<file path="src/rtl/step_sequencer.sv">
// step_sequencer: multi-cycle CPU step sequencer with fetch/IR capture, memory handshake + timeout, halt/resume, retire counter
// Ports: iClk/iRst clock and async reset; iEn freezes all state when low;
//   iMemNeed/iMemAck/iMemData memory handshake and read data; iLast/iHalt end-of-instruction and HLT marks; iResume leaves HALT;
//   oMemReq request level; oStep/oStepIdx current step (one-hot/binary); oAdvance step moves at next edge;
//   oIR/oIRValid instruction register; oHalted/oFault state flags; oInstrCount retired instructions.
module step_sequencer #(
  parameter int N_STEPS = 5,
  parameter int IR_W    = 32,
  parameter int TIMEOUT = 15,
  parameter int CNT_W   = 16,
  localparam int SW     = $clog2(N_STEPS),
  localparam int TW     = TIMEOUT < 2 ? 1 : $clog2(TIMEOUT + 1)
) (
  input  logic              iClk,
  input  logic              iRst,
  input  logic              iEn,
  input  logic              iMemNeed,
  input  logic              iMemAck,
  input  logic [IR_W-1:0]   iMemData,
  input  logic              iLast,
  input  logic              iHalt,
  input  logic              iResume,
  output logic              oMemReq,
  output logic [N_STEPS-1:0] oStep,
  output logic [SW-1:0]     oStepIdx,
  output logic              oAdvance,
  output logic [IR_W-1:0]   oIR,
  output logic              oIRValid,
  output logic              oHalted,
  output logic              oFault,
  output logic [CNT_W-1:0]  oInstrCount
);
  typedef enum logic [1:0] {RUN, HALT, FAULT} state_t;
  state_t           state_q, state_d;
  logic [SW-1:0]    step_q, step_d;
  logic [IR_W-1:0]  ir_q, ir_d;
  logic             ir_valid_q, ir_valid_d;
  logic [CNT_W-1:0] cnt_q, cnt_d;
  logic [TW-1:0]    wait_q, wait_d;
  logic             mem_step, last, timeout_hit;
  logic [N_STEPS-1:0] one;
  always_comb begin
    one         = '0;
    one[0]      = 1'b1;
    mem_step    = (step_q == '0) | iMemNeed;
    // reset gates the combinational handshake so the request drops immediately
    oMemReq     = ~iRst & (state_q == RUN) & iEn & mem_step;
    oAdvance    = ~iRst & (state_q == RUN) & iEn & (~mem_step | iMemAck);
    last        = iLast | (step_q == SW'(N_STEPS - 1));
    // fault on the unacked edge that would bring the wait count up to TIMEOUT
    timeout_hit = (TIMEOUT != 0) & oMemReq & ~iMemAck & (wait_q == TW'(TIMEOUT - 1));
    state_d     = state_q;
    step_d      = step_q;
    ir_d        = ir_q;
    ir_valid_d  = ir_valid_q;
    cnt_d       = cnt_q;
    wait_d      = wait_q;
    if (oAdvance) begin
      wait_d = '0;
      if (step_q == '0) begin
        ir_d       = iMemData;
        ir_valid_d = 1'b1;
      end
      if (last) begin
        step_d  = '0;
        cnt_d   = cnt_q + CNT_W'(1);
        state_d = iHalt ? HALT : RUN;
      end else begin
        step_d = step_q + SW'(1);
      end
    end else if (oMemReq) begin
      wait_d  = wait_q + TW'(1);
      state_d = timeout_hit ? FAULT : state_q;
    end
    if (state_q == HALT && iEn && iResume) state_d = RUN;
  end
  always_ff @(posedge iClk or posedge iRst) begin
    if (iRst) begin
      state_q    <= RUN;
      step_q     <= '0;
      ir_q       <= '0;
      ir_valid_q <= 1'b0;
      cnt_q      <= '0;
      wait_q     <= '0;
    end else begin
      state_q    <= state_d;
      step_q     <= step_d;
      ir_q       <= ir_d;
      ir_valid_q <= ir_valid_d;
      cnt_q      <= cnt_d;
      wait_q     <= wait_d;
    end
  end
  assign oStep       = one << step_q;
  assign oStepIdx    = step_q;
  assign oIR         = ir_q;
  assign oIRValid    = ir_valid_q;
  assign oHalted     = state_q == HALT;
  assign oFault      = state_q == FAULT;
  assign oInstrCount = cnt_q;
endmodule
</file>
<file path="config.mk">
export PLATFORM = ihp-sg13g2
export DESIGN_NAME = step_sequencer
export DESIGN_NICKNAME = d
export VERILOG_FILES = /design/src/rtl/step_sequencer.sv
export SDC_FILE = /design/constraint.sdc
export NUM_CORES = 1
export LEC_CHECK = 0
export ABC_AREA = 0
export BUFFER_PORTS_ARGS = -buffer_cell sg13g2_buf_2
export CORE_MARGIN = 25
export CORE_UTILIZATION = 55
export CTS_BUF_LIST = sg13g2_buf_8
export CTS_CLUSTER_SIZE = 6
export DETAILED_ROUTE_END_ITERATION = 8
export GPL_TIMING_DRIVEN = 0
export PLACE_DENSITY = 0.95
export SYNTH_ARGS = -nofsm -noshare
export SYNTH_HDL_FRONTEND = slang
export SYNTH_SLANG_ARGS = --single-unit
export TNS_END_PERCENT = 100
</file>
<file path="constraint.sdc">
create_clock -name iClk -period 3.8 [get_ports iClk]
set_clock_uncertainty 0.2 [all_clocks]
set_input_delay 0.57 -clock iClk [delete_from_list [all_inputs] [get_ports iClk]]
set_output_delay 0.57 -clock iClk [all_outputs]
set_load 0.01 [all_outputs]
</file>
<file path="ihp-sg13g2_excerpts/config.mk">
# Excerpt of ihp-sg13g2/config.mk
# A value set with ?= is a default, which the design's own settings replace.
export DONT_USE_CELLS += \
sg13g2_lgcp_1 \
sg13g2_sighold \
sg13g2_slgcp_1 \
sg13g2_dfrbp_2
export MIN_ROUTING_LAYER    ?= Metal2
export MAX_ROUTING_LAYER    ?= Metal5
</file>
<file path="ihp-sg13g2_excerpts/tech.lef">
# Excerpt of ihp-sg13g2/lef/sg13g2_tech.lef
LAYER Metal1
  TYPE ROUTING ;
  DIRECTION HORIZONTAL ;
  PITCH 0.42 ;
  WIDTH 0.16 ;
END Metal1
LAYER Metal2
  TYPE ROUTING ;
  DIRECTION VERTICAL ;
  PITCH 0.48 ;
  WIDTH 0.20 ;
END Metal2
LAYER Metal3
  TYPE ROUTING ;
  DIRECTION HORIZONTAL ;
  PITCH 0.42 ;
  WIDTH 0.20 ;
END Metal3
LAYER Metal4
  TYPE ROUTING ;
  DIRECTION VERTICAL ;
  PITCH 0.48 ;
  WIDTH 0.20 ;
END Metal4
LAYER Metal5
  TYPE ROUTING ;
  DIRECTION HORIZONTAL ;
  PITCH 0.42 ;
  WIDTH 0.20 ;
END Metal5
# Excerpt of ihp-sg13g2/lef/sg13g2_stdcell.lef
SITE CoreSite
  CLASS CORE ;
  SIZE 0.48 BY 3.78 ;
END CoreSite
</file>
<file path="ihp-sg13g2_excerpts/setRC.tcl">
# Excerpt of ihp-sg13g2/setRC.tcl
# Resistance in kohm and capacitance in pF, per um of wire. Final timing uses extracted values instead.
set_layer_rc -layer Metal2 -resistance 2.53519E-03 -capacitance 1.69121E-04
set_layer_rc -layer Metal3 -resistance 1.54329E-03 -capacitance 1.82832E-04
set_layer_rc -layer Metal4 -resistance 6.31424E-04 -capacitance 1.66454E-04
set_layer_rc -layer Metal5 -resistance 6.84051E-04 -capacitance 8.57431E-05
set_wire_rc -signal -resistance 2.07259E-03 -capacitance 1.73072E-04
set_wire_rc -clock -resistance 2.48603E-03 -capacitance 1.44812E-04
</file>
<file path="ihp-sg13g2_excerpts/cells.lib">
/* Excerpt of the cell library that the flow read, with its values unchanged. It holds, for a
   selection of cell families, the type with the most instances after synthesis (run 1). Some cells
   of the worst setup path after synthesis (run 1) are included. Delay tables are given for some
   arcs of that path, cut to the rows and columns near its slews and loads. Further tables are
   examples, with their first few index points only. Other cells, attributes and tables are omitted.
   */
/* ihp-sg13g2/lib/sg13g2_stdcell_typ_1p20V_25C.lib */
library (sg13g2_stdcell_typ_1p20V_25C) {
  delay_model : table_lookup;
  capacitive_load_unit (1,pf);
  leakage_power_unit : "1pW";
  time_unit : "1ns";
  voltage_unit : "1V";
  nom_temperature : 25;
  nom_voltage : 1.2;
  operating_conditions (sg13g2_stdcell_typ_1p20V_25C) {
    process : 1;
    temperature : 25;
    voltage : 1.2;
  }
  lu_table_template (TIMING_DELAY_7x7ds1) {
    variable_1 : input_net_transition;
    variable_2 : total_output_net_capacitance;
  }
  power_lut_template (passive_POWER_7x1ds1) {
    variable_1 : input_transition_time;
  }
  cell (sg13g2_buf_4) {
    area : 14.5152;
    pin (X) {
      direction : "output";
      function : "A";
      timing () {
        related_pin : "A";
        timing_sense : positive_unate;
        timing_type : combinational;
        cell_fall (TIMING_DELAY_7x7ds1) {
          index_1 ("0.0186, 0.0966, 0.174");
          index_2 ("0.001, 0.0936");
          values ( \
            "0.0624446, 0.126646", \
            "0.0998451, 0.165055", \
            "0.124525, 0.191821" \
          );
        }
      }
    }
    pin (A) {
      direction : "input";
      capacitance : 0.00370215;
    }
  }
  cell (sg13g2_dfrbpq_1) {
    area : 48.9888;
    cell_leakage_power : 510.516;
    pin (Q) {
      direction : "output";
      function : "IQ";
    }
    pin (CLK) {
      direction : "input";
      capacitance : 0.00276968;
      internal_power () {
        rise_power (passive_POWER_7x1ds1) {
          index_1 ("0.0186, 0.0966, 0.174");
          values ( \
            "0.0110468, 0.0106605, 0.0106869" \
          );
        }
      }
    }
    pin (D) {
      direction : "input";
      capacitance : 0.00141962;
    }
    pin (RESET_B) {
      direction : "input";
      capacitance : 0.00508666;
    }
    ff (IQ,IQN) {
      clear : "RESET_B'";
      clocked_on : "CLK";
      next_state : "D";
    }
  }
  cell (sg13g2_inv_1) {
    area : 5.4432;
    cell_leakage_power : 63.0032;
    pin (Y) {
      direction : "output";
      function : "!(A)";
    }
    pin (A) {
      direction : "input";
      capacitance : 0.00286745;
    }
  }
  cell (sg13g2_inv_4) {
    area : 10.8864;
    pin (Y) {
      direction : "output";
      function : "!(A)";
      timing () {
        related_pin : "A";
        timing_sense : negative_unate;
        timing_type : combinational;
        cell_rise (TIMING_DELAY_7x7ds1) {
          index_1 ("0.0186, 0.0966");
          index_2 ("0.001, 0.0936");
          values ( \
            "0.01671, 0.0844096", \
            "0.031066, 0.126824" \
          );
        }
      }
    }
    pin (A) {
      direction : "input";
      capacitance : 0.0112211;
    }
  }
  cell (sg13g2_mux2_1) {
    area : 18.144;
    cell_leakage_power : 246.339;
    pin (X) {
      direction : "output";
      function : "(!S*A0)+(S*A1)";
    }
    pin (A0) {
      direction : "input";
      capacitance : 0.00278055;
    }
    pin (A1) {
      direction : "input";
      capacitance : 0.00288461;
    }
    pin (S) {
      direction : "input";
      capacitance : 0.00505031;
    }
  }
  cell (sg13g2_nand3_1) {
    area : 9.072;
    cell_leakage_power : 87.1848;
    pin (Y) {
      direction : "output";
      function : "!(A*B*C)";
    }
    pin (A) {
      direction : "input";
      capacitance : 0.00287977;
    }
    pin (B) {
      direction : "input";
      capacitance : 0.00300949;
    }
    pin (C) {
      direction : "input";
      capacitance : 0.00297917;
    }
  }
  cell (sg13g2_nand4_1) {
    area : 10.8864;
    pin (Y) {
      direction : "output";
      function : "!(A*B*C*D)";
      timing () {
        related_pin : "A";
        timing_sense : negative_unate;
        timing_type : combinational;
        cell_fall (TIMING_DELAY_7x7ds1) {
          index_1 ("0.0186, 0.0966, 0.174");
          index_2 ("0.001, 0.0234, 0.039");
          values ( \
            "0.0571422, 0.23621, 0.358715", \
            "0.0832838, 0.269501, 0.392465", \
            "0.101703, 0.302745, 0.426483" \
          );
        }
      }
    }
    pin (A) {
      direction : "input";
      capacitance : 0.00287103;
    }
    pin (B) {
      direction : "input";
      capacitance : 0.00301034;
    }
    pin (C) {
      direction : "input";
      capacitance : 0.00302907;
    }
    pin (D) {
      direction : "input";
      capacitance : 0.00299934;
    }
  }
  cell (sg13g2_nor2b_1) {
    area : 9.072;
    pin (Y) {
      direction : "output";
      function : "!(A+!B_N)";
      timing () {
        related_pin : "B_N";
        timing_sense : positive_unate;
        timing_type : combinational;
        cell_rise (TIMING_DELAY_7x7ds1) {
          index_1 ("0.0186, 0.0966");
          index_2 ("0.001, 0.0234");
          values ( \
            "0.0718906, 0.203199", \
            "0.105429, 0.236985" \
          );
        }
      }
    }
    pin (A) {
      direction : "input";
      capacitance : 0.00292348;
    }
    pin (B_N) {
      direction : "input";
      capacitance : 0.00226593;
    }
  }
  cell (sg13g2_xor2_1) {
    area : 14.5152;
    cell_leakage_power : 184.817;
    pin (X) {
      direction : "output";
      function : "(A^B)";
    }
    pin (A) {
      direction : "input";
      capacitance : 0.00574527;
    }
    pin (B) {
      direction : "input";
      capacitance : 0.00513561;
    }
  }
}
</file>
======== Cells and area after synthesis (run 1), for the excerpt's cell types ========
instances and area
  cell type                      number  total area (sq um)
  dfrbpq_1                       58      2841.4
  mux2_1                         33      598.8
  xor2_1                         9       130.6
  nand3_1                        8       72.6
  inv_1                          8       43.5
  nand4_1                        5       54.4
  buf_4                          4       58.1
  nor2b_1                        2       18.1
  inv_4                          1       10.9
  types not in the excerpt (19)  75      847.3
  total                          203     4675.7

======== Worst setup path after synthesis (run 1), arc by arc ========
OpenSTA, ideal clock, no wires.
start of the path
  path kind ............................... input-to-output
  arrival at the input port ............... 0.5700 ns
arc by arc
  cell type  timing arc  edges       slew at the input (ns)  fanout  load capacitance (pF)  arc delay (ns)  arrival at the output (ns)
  nor2b_1    B_N->Y      rise->rise  0.0000                  3       0.0089                 0.1103          0.6803
  nand4_1    A->Y        rise->fall  0.0957                  1       0.0036                 0.1041          0.7845
  buf_4      A->X        fall->fall  0.0878                  5       0.0285                 0.1150          0.8994
  inv_4      A->Y        fall->rise  0.0384                  10      0.0369                 0.0493          0.9488
at the end point
  arrival ................................. 0.9488 ns
  data required time ...................... 3.0300 ns
  slack ................................... 2.0812 ns

==> metrics, run 1 <==
Net Count, Synth=243; count of different cell masters after synthesis=28; # IOs=101; Seq cells post-synth=58; RSZ-0062 raised after global routing=false; proportion of layout cells with a drive suffix above 1=38.7%; drt first pass iters=6; full die area=20,200 um^2; Final Non-Filler Cells=344; synth warn=1; final net count=380; status=finished, violations left; CP required=3.03 ns; Cell Int Power=1.76 mW; first-pass GRT wire length=15.7 mm; Overflow after GRT=0; Max Freq=517 MHz; most frequent cells in the layout=buf_2, dfrbpq_1, mux2_1, buf_8, buf_1; commonest non-fill, non-tap cell in the layout=buf_2; antenna violations before repair=0; final setup margin=1.86 ns; placed instance area=5710 um^2; area delta synth->final=31.5%; Finished Core Util=73.9%; Yosys top cell by area=dfrbpq_1; hold depth=1; cell count after placement=321; total power draw=2.30 mW; startpoint types=register; n_diodes=0; kind of end point of the critical path=output pin; worst setup path class=reg -> out; via count=2,048; post-synthesis sequential area ratio=60.8%; H-Tree Depth=4; WL Metal4=248 um; Finished Cell Area=6150 um^2; TritonCTS buffer count=17; failing checks=fanout limit; Final Hold Violating Endpoints=0; DRC violations left=0; sequential share of power=53.8%; FP Rows=24; Power Dens Cells=375 nW/um^2; iteration-0 DRC count of the detailed router=182; IO Port Bufs=100; via/cell ratio=5.95; clk sinks=58; DR WL Metal3=5.13 mm; wl on Metal2=5.13 mm; crit-path max FO=8; Mapped Cells=203; Wirelength per Cell=30.6 um; width of the die=142 um; Max Root-Sink Buffers=2; period utilization=50.9%; Place WS=1.88 ns; CTS tree=done; final setup violation count=0; CTS resizes=0; Reg clk slew, reported paths=0.03 ns; VDD IR max=2660 uV; max-fanout violation count=1; P_leak=189 nW; vias in the first global route=2,173; Tapcell Cnt=0; worst slew pin tran=0.278 ns; Reg2Reg Depth=9; Detail Placement HPWL=8.38 mm; GRT Total Usage=7.36%; setup TNS=0 ns; clock latency on the worst-skew pair=0.22 ns; Syn Area/Cell=23.0 um^2; antenna-violating nets left=0; Max-slew headroom=88.9%; cts hold-fix bufs=0; root buffer cell=buf_8; Clk network pwr share=22.0%; ranking of synthesized cells by area=dfrbpq_1, mux2_1, xor2_1; Sw Ratio=23.4%; total wire length=10.5 mm; initial core utilization=56.2%; gpl congestion=0.573; Final min period=1.94 ns; net switching power=540 uW; Die Span Y=142 um; Logic pwr share=24.2%; Worst Hold Class=reg -> reg; core area=8320 um^2; synthesized cell area=4680 um^2; top cell type's share of synthesized area=60.8%; Slew Limit Fails=0; Setup Buffers After CTS=0; Hold Slack=0.0759 ns; largest net degree at the start of global routing=17; Max Cap Viol=0; Data arrival, critical path=1.17 ns
==> routing by layer <==
layer	track usage [%]	up-vias	share of wire, %
Metal5	0	-	0.029
Metal3	11.9	53	49
Metal2	18.3	947	49
Metal1	-	1046	-
Metal4	0	2	2.4
==> critical path, cell delays in order (launching register included) <==
cell	delay, ns
dfrbpq_1	0.19
buf_8	0.08
buf_1	0.16
or4_1	0.15
nand4_1	0.11
buf_4	0.13
inv_4	0.04
buf_2	0.09
==> cell type report <==
type | count | area [um^2]
buffer | 8 | 123
clock buffer | 17 | 401
clock inverter | 6 | 32.7
fill | 336 | 2170
inverter | 9 | 54.4
multi-input combinational | 128 | 1660
sequential | 58 | 2840
timing repair buffer | 118 | 1040
==> cells in the mapped netlist (all sizes together) <==
cell and instances:
or2 2, mux2 33, inv 9, buf 8, nor2b 2, or4 1, nand2b 3, a21oi 5
and4 3, or3 1, o21ai 6, xor2 9, and2 4, nor2 8, nand3 8, nor4 11
dfrbpq 58, nand4 5, nand2 8, xnor2 7, nor3 7, a21o 5
==> cells by family after synthesis <==
group	after synthesis	share of synthesized area [%]
mux	33	12.8
buf+inv	17	3.80
xor+xnor	16	4.97
simple gates	63	14.2
compound gates	16	3.49
flops	58	60.8
==> path summary, 6_finish.rpt <==
| kind | to | slack, ns | from |
|---|---|---|---|
| min | oInstrCount[15]$_DFFE_PP0P_ | 0.08 | oInstrCount[15]$_DFFE_PP0P_ |
| min reg2reg | oInstrCount[15]$_DFFE_PP0P_ | 0.08 | oInstrCount[15]$_DFFE_PP0P_ |
| max | oAdvance | 1.86 | oStepIdx[2]$_DFFE_PP0P_ |
| min in group asynchronous | oIR[23]$_DFFE_PP0P_ | 0.58 | iRst |
| max in group asynchronous | oIR[13]$_DFFE_PP0P_ | 2.52 | iRst |
| max reg2reg | oInstrCount[8]$_DFFE_PP0P_ | 2.10 | oStepIdx[2]$_DFFE_PP0P_ |
==> power by group through the flow <==
stage | sequential (mW) | combinational, mW | clock [mW]
2_1_floorplan | 1.28 | 0.242 | 0
3_3_place_gp | 1.24 | 0.531 | 0
3_5_place_dp | 1.24 | 0.560 | 0
4_1_cts | 1.24 | 0.567 | 0.513
5_1_grt | 1.26 | 0.610 | 0.542
6_report | 1.24 | 0.556 | 0.507
==> flip-flops by register name, summed over array words and instances, names as in the netlist <==
register / count
oIR: 32
oIRValid: 1
oInstrCount: 16
oStepIdx: 3
state_q: 2
wait_q: 4
Note: power is estimated with default switching activity, not from simulation.
==> run 2, diff against run 1 <==
--- a/config.mk
+++ b/config.mk
@@ -8,12 +8,12 @@
 export ABC_AREA = 0
 export BUFFER_PORTS_ARGS = -buffer_cell sg13g2_buf_2
 export CORE_MARGIN = 25
-export CORE_UTILIZATION = 55
+export CORE_UTILIZATION = 46
 export CTS_BUF_LIST = sg13g2_buf_8
 export CTS_CLUSTER_SIZE = 6
 export DETAILED_ROUTE_END_ITERATION = 8
 export GPL_TIMING_DRIVEN = 0
-export PLACE_DENSITY = 0.95
+export PLACE_DENSITY = 0.88
 export SYNTH_ARGS = -nofsm -noshare
 export SYNTH_HDL_FRONTEND = slang
 export SYNTH_SLANG_ARGS = --single-unit
==> constraint.sdc (replaced) <==
create_clock -name iClk -period 1.7 [get_ports iClk]
set_clock_uncertainty 0.2 [all_clocks]
set_input_delay 0.255 -clock iClk [delete_from_list [all_inputs] [get_ports iClk]]
set_output_delay 0.255 -clock iClk [all_outputs]
set_load 0.01 [all_outputs]
==> metrics, run 2 (synthesis gave the netlist of run 1 again) <==
status=finished, violations left (unchanged); failing checks=fanout limit (unchanged); first-pass GRT wire length=15.6 mm (was 15.7 mm); final setup violation count=0 (unchanged); area delta synth->final=32.1% (was 31.5%); net switching power=1.18 mW (was 540 uW); Reg2Reg Depth=9 (unchanged); Max-slew headroom=90.2% (was 88.9%); n_diodes=0 (unchanged); Logic pwr share=24.1% (was 24.2%); cell count after placement=321 (unchanged); Worst Hold Class=in -> reg (was reg -> reg); TritonCTS buffer count=17 (unchanged); RSZ-0062 raised after global routing=false (unchanged); via count=1,997 (was 2,048); max reg flops=32 (unchanged); max incr delay on CP=0.19 ns (about the same); Wirelength per Cell=29.9 um (was 30.6 um); Die Span Y=151 um (was 142 um); full die area=22,700 um^2 (was 20,200 um^2); clk sinks=58 (unchanged); initial core utilization=47.4% (was 56.2%); Worst Setup SP=oStepIdx[2]$_DFFE_PP0P_ (unchanged); Worst Setup EP=oInstrCount[11]$_DFFE_PP0P_ (was oAdvance); startpoint types=register (unchanged); root buffer cell=buf_8 (unchanged); Max Cap Viol=0 (unchanged); core area=9860 um^2 (was 8320 um^2); kind of end point of the critical path=register (was output pin); final net count=381 (was 380); worst setup path class=reg -> reg (was reg -> out); antenna-violating nets left=0 (unchanged); Metal2 usage=16.5% (was 18.3%); worst reg2reg endpoint=oInstrCount[11]$_DFFE_PP0P_ (was oInstrCount[8]$_DFFE_PP0P_); drt first pass iters=4 (was 6); largest net degree at the start of global routing=17 (unchanged); Finished Cell Area=6170 um^2 (was 6150 um^2); Detail Placement HPWL=8.21 mm (was 8.38 mm); sequential share of power=54.0% (was 53.8%); worst slew pin tran=0.245 ns (was 0.278 ns); iteration-0 DRC count of the detailed router=195 (was 182); GRT Max-Usage Layer=Metal2 (unchanged); DRC violations left=0 (unchanged); via/cell ratio=5.79 (was 5.95); H-Tree Depth=4 (unchanged); width of the die=151 um (was 142 um); proportion of layout cells with a drive suffix above 1=39.4% (was 38.7%); vias in the first global route=2,182 (was 2,173); commonest non-fill, non-tap cell in the layout=buf_2 (unchanged); gpl congestion=0.540 (was 0.573); P_leak=278 nW (was 189 nW); CP cell instances=buf_8 -> buf_2 -> or4_1 -> nand4_1 -> buf_4 -> buf_8 -> buf_4 -> nor4_2 -> xnor2_1 (was buf_8 -> buf_1 -> or4_1 -> nand4_1 -> buf_4 -> inv_4 -> buf_2); Tapcell Cnt=0 (unchanged); clock latency on the worst-skew pair=0.22 ns (about the same); FF-to-FF Start=oStepIdx[2]$_DFFE_PP0P_ (unchanged); Max Root-Sink Buffers=2 (unchanged); total wire length=10.3 mm (was 10.5 mm); CTS tree=done (unchanged); VDD IR max=11,900 uV (was 2660 uV); Cell Int Power=3.95 mW (was 1.76 mW); Power Dens Cells=831 nW/um^2 (was 375 nW/um^2); Metal4 Track Usage GR=0% (unchanged); Final Non-Filler Cells=345 (was 344); Max Freq=626 MHz; Metal3 Resource Use GR=10.2% (was 11.9%); Sw Ratio=23.0% (was 23.4%); IO Port Bufs=100 (unchanged); CP required=1.58 ns (was 3.03 ns); crit-path max FO=8 (unchanged); Data arrival, critical path=1.48 ns (was 1.17 ns); Overflow after GRT=0 (unchanged); placed instance area=5710 um^2 (unchanged); FP Rows=26 (was 24); Clk network pwr share=21.9% (was 22.0%); max-fanout violation count=1 (unchanged); Crit-path slowest cell=dfrbpq_1 (unchanged); Final min period=1.60 ns; R2R setup slack=0.10 ns (was 2.10 ns); GRT Total Usage=6.49% (was 7.36%); period utilization=94.0%; Slew Limit Fails=0 (unchanged); antenna violations before repair=0 (unchanged); Final Hold Violating Endpoints=0 (unchanged); most frequent cells in the layout=buf_2, dfrbpq_1, mux2_1, buf_8, buf_1 (unchanged); # IOs=101 (unchanged); Reg clk slew, reported paths=0.03 ns (about the same)
run 2: cell count changes in the layout (fill, tap and decap cells not counted):
cell | previous run | this run
buf_1 | 18 | 15
dlygate4sd3_1 | 0 | 1
buf_2 | 102 | 104
buf_4 | 4 | 5
run 2: worst min path at each step:
stage | from | end | slack [ns] | depth (start not counted)
6_report | iMemData[12] | oIR[12]$_DFFE_PP0P_ | 0.03 | 2
5_1_grt | iMemData[20] | oIR[20]$_DFFE_PP0P_ | 0.007 | 2
4_1_cts | iHalt | state_q[0]$_DFFE_PP0P_ | 0.008 | 2
3_5_place_dp | oInstrCount[15]$_DFFE_PP0P_ | oInstrCount[15]$_DFFE_PP0P_ | 0.07 | 1
3_3_place_gp | oInstrCount[15]$_DFFE_PP0P_ | oInstrCount[15]$_DFFE_PP0P_ | 0.07 | 1
2_1_floorplan | oInstrCount[15]$_DFFE_PP0P_ | oInstrCount[15]$_DFFE_PP0P_ | 0.08 | 1
run 2: power by group through the flow:
stage | registers (mW) | logic [mW] | clock network (mW)
3_3_place_gp | 2.78 | 1.19 | 0
2_1_floorplan | 2.85 | 0.541 | 0
6_report | 2.77 | 1.23 | 1.12
5_1_grt | 2.82 | 1.36 | 1.21
3_5_place_dp | 2.78 | 1.24 | 0
4_1_cts | 2.77 | 1.26 | 1.15
run 2: area by class of cell:
cell class	instances	area [um^2]
fillers	474	3690
flip-flops and latches	58	2840
multi-input cells	128	1660
repair buffers	119	1070
clock buffers	17	401
plain buffers	8	123
inverters	9	54.4
clock inverters	6	32.7
run 2: critical path: cells and delay by family (launching register included):
kind	cells	cell delay, ns
buffers and inverters	5	0.50
xor gates and xnor gates	1	0.13
DFF	1	0.19
and+or+nand+nor	3	0.43
run 2: timing repair:
| action | in CTS | in global routing |
|---|---|---|
| setup buffers | 0 | 0 |
| hold buffers | 0 | 1 |
| pin swaps | 0 | 1 |
| endpoints found under the hold margin | 0 | 1 |
| gates resized for setup | 2 | 2 |
| endpoints found under the setup margin | 5 | 6 |
run 2: per-layer routing:
metal   vias up  wire [um]
Metal5        -          0
Metal4        0        163
Metal3       35       4680
Metal2      916       5460
Metal1     1046          -
run 2: through the flow:
| stage | hold slack, ns | power [mW] | utilization [%] | setup slack, ns | TNS (ns) |
|---|---|---|---|---|---|
| after floorplan | 0.0811 | 3.39 | - | 0.0201 | 0 |
| after global placement | 0.0678 | 3.97 | 56.6 | -0.376 | -21.06 |
| after detailed placement | 0.0712 | 4.02 | 57.9 | -0.0240 | -0.0240 |
| after CTS | 0.00798 | 5.18 | 62.4 | 0.0466 | 0 |
| after global routing | 0.00718 | 5.39 | 62.6 | 0.0102 | 0 |
| final | 0.0269 | 5.13 | 62.6 | 0.102 | 0 |
==> run 3, diff against run 2 <==
--- a/config.mk
+++ b/config.mk
@@ -13,7 +13,7 @@
 export CTS_CLUSTER_SIZE = 6
 export DETAILED_ROUTE_END_ITERATION = 8
 export GPL_TIMING_DRIVEN = 0
-export PLACE_DENSITY = 0.88
+export PLACE_DENSITY = 0.78
 export SYNTH_ARGS = -nofsm -noshare
 export SYNTH_HDL_FRONTEND = slang
 export SYNTH_SLANG_ARGS = --single-unit
==> metrics, run 3 (synthesis gave the netlist of run 1 again) <==
commonest non-fill, non-tap cell in the layout=buf_2 (unchanged); failing checks=fanout limit (unchanged); final setup violation count=0 (unchanged); most frequent cells in the layout=buf_2, dfrbpq_1, mux2_1, buf_8, buf_1 (unchanged); antenna-violating nets left=0 (unchanged); RSZ-0062 raised after global routing=false (unchanged); IO Port Bufs=100 (unchanged); max reg flops=32 (unchanged); Slew Limit Fails=0 (unchanged); width of the die=151 um (unchanged); startpoint types=register (unchanged); max incr delay on CP=0.20 ns (was 0.19 ns); # IOs=101 (unchanged); Place WS=-0.0304 ns (was -0.0240 ns); placed instance area=5710 um^2 (unchanged); Final Non-Filler Cells=346 (was 345); Detail Placement HPWL=8.18 mm (was 8.21 mm); CP required=1.59 ns (was 1.58 ns); delay-heaviest family, CP=buffers and inverters (unchanged); Final Hold Violating Endpoints=0 (unchanged); GRT Total Usage=6.18% (was 6.49%); status=finished, violations left (unchanged); Crit-path slowest cell=dfrbpq_1 (unchanged); drt first pass iters=4 (unchanged); P_leak=276 nW (was 278 nW); Worst Hold Class=in -> reg (unchanged); final net count=382 (was 381); clock latency on the worst-skew pair=0.22 ns (about the same); Tapcell Cnt=0 (unchanged); proportion of layout cells with a drive suffix above 1=39.3% (was 39.4%); worst setup path class=reg -> reg (unchanged); Max Root-Sink Buffers=2 (unchanged); core area=9860 um^2 (unchanged); full die area=22,700 um^2 (unchanged); first-pass GRT wire length=15.0 mm (was 15.6 mm); Reg clk slew, reported paths=0.03 ns (about the same); largest net degree at the start of global routing=17 (unchanged); period utilization=92.3% (was 94.0%); initial core utilization=47.4% (unchanged); cts hold-fix bufs=0 (unchanged); Final min period=1.57 ns (was 1.60 ns); vias in the first global route=2,149 (was 2,182); TritonCTS buffer count=17 (unchanged); Max Cap Viol=0 (unchanged); VDD IR max=7100 uV (was 11,900 uV); worst slew pin tran=0.234 ns (was 0.245 ns); Max Freq=637 MHz (was 626 MHz); gpl congestion=0.555 (was 0.540); FP Rows=26 (unchanged); Wirelength per Cell=28.9 um (was 29.9 um); area delta synth->final=31.9% (was 32.1%); root buffer cell=buf_8 (unchanged); cell count after placement=321 (unchanged); DRC violations left=0 (unchanged); kind of end point of the critical path=register (unchanged); antenna violations before repair=0 (unchanged); Data arrival, critical path=1.46 ns (was 1.48 ns); Finished Cell Area=6170 um^2 (about the same); iteration-0 DRC count of the detailed router=96 (was 195); n_diodes=0 (unchanged); clk sinks=58 (unchanged); Max-slew headroom=90.7% (was 90.2%); total power draw=5.12 mW (was 5.13 mW); max-fanout violation count=1 (unchanged); via count=1,939 (was 1,997); Die Span Y=151 um (unchanged); Power Dens Cells=831 nW/um^2 (about the same); final setup margin=0.130 ns (was 0.102 ns); total wire length=10.0 mm (was 10.3 mm); CP bufs+invs=5 (unchanged); H-Tree Depth=4 (unchanged); CTS tree=done (unchanged); Overflow after GRT=0 (unchanged); CP cell instances=buf_8 -> buf_2 -> or4_1 -> nand4_1 -> buf_4 -> buf_8 -> buf_2 -> nor4_2 -> xor2_1 (was buf_8 -> buf_2 -> or4_1 -> nand4_1 -> buf_4 -> buf_8 -> buf_4 -> nor4_2 -> xnor2_1); crit-path max FO=8 (unchanged); via/cell ratio=5.60 (was 5.79); setup TNS=0 ns (unchanged)
## run 3: area by class of cell
| cell class | instances | area, um^2 |
|---|---|---|
| buffer | 8 | 123 |
| multi-input combinational | 128 | 1660 |
| clock buffer | 17 | 401 |
| clock inverter | 6 | 32.7 |
| sequential | 58 | 2840 |
| timing repair buffer | 120 | 1060 |
| inverter | 9 | 54.4 |
| fill | 488 | 3690 |
## run 3: what timing repair did
action	CTS	global route
resized for setup	1	2
endpoints found under the setup margin	4	13
setup buffers	0	2
pin swaps	0	2
## run 3: final timing paths
check / start / to / slack, ns / cells past startpoint
worst min-delay path: iHalt / state_q[0]$_DFFE_PP0P_ / 0.02 / 2
worst max-delay path: oStepIdx[2]$_DFFE_PP0P_ / oInstrCount[5]$_DFFE_PP0P_ / 0.13 / 9
max in group asynchronous: iRst / oIR[12]$_DFFE_PP0P_ / 0.52 / 5
min in group asynchronous: iRst / oIR[19]$_DFFE_PP0P_ / 0.23 / 3
worst min register to register: oInstrCount[15]$_DFFE_PP0P_ / oInstrCount[15]$_DFFE_PP0P_ / 0.07 / 1
worst max register to register: oStepIdx[2]$_DFFE_PP0P_ / oInstrCount[5]$_DFFE_PP0P_ / 0.13 / 9
## run 3: power by group
| group | switching [mW] | internal, mW | total, mW |
|---|---|---|---|
| logic | 0.579 | 0.660 | 1.24 |
| registers | 0.211 | 2.55 | 2.77 |
| clock network | 0.384 | 0.735 | 1.12 |
| total | 1.17 | 3.95 | 5.12 |
## run 3: layer usage
| metal | part of all wire [%] | track usage, % | up-vias | routed length (um) |
|---|---|---|---|---|
| Metal1 | - | - | 1048 | - |
| Metal4 | 0.15 | 0 | 0 | 15 |
| Metal2 | 51 | 14.8 | 887 | 5080 |
| Metal5 | 0 | 0 | - | 0 |
| Metal3 | 49 | 10.4 | 4 | 4910 |
## run 3: per-stage QoR
stage / hold WS, ns / utilization, %
floorplan: 0.0811 / -
global placement: 0.0680 / 56.6
detailed placement: 0.0661 / 57.9
CTS: 0.0132 / 62.4
global route: 0.0143 / 62.6
finish: 0.0235 / 62.6
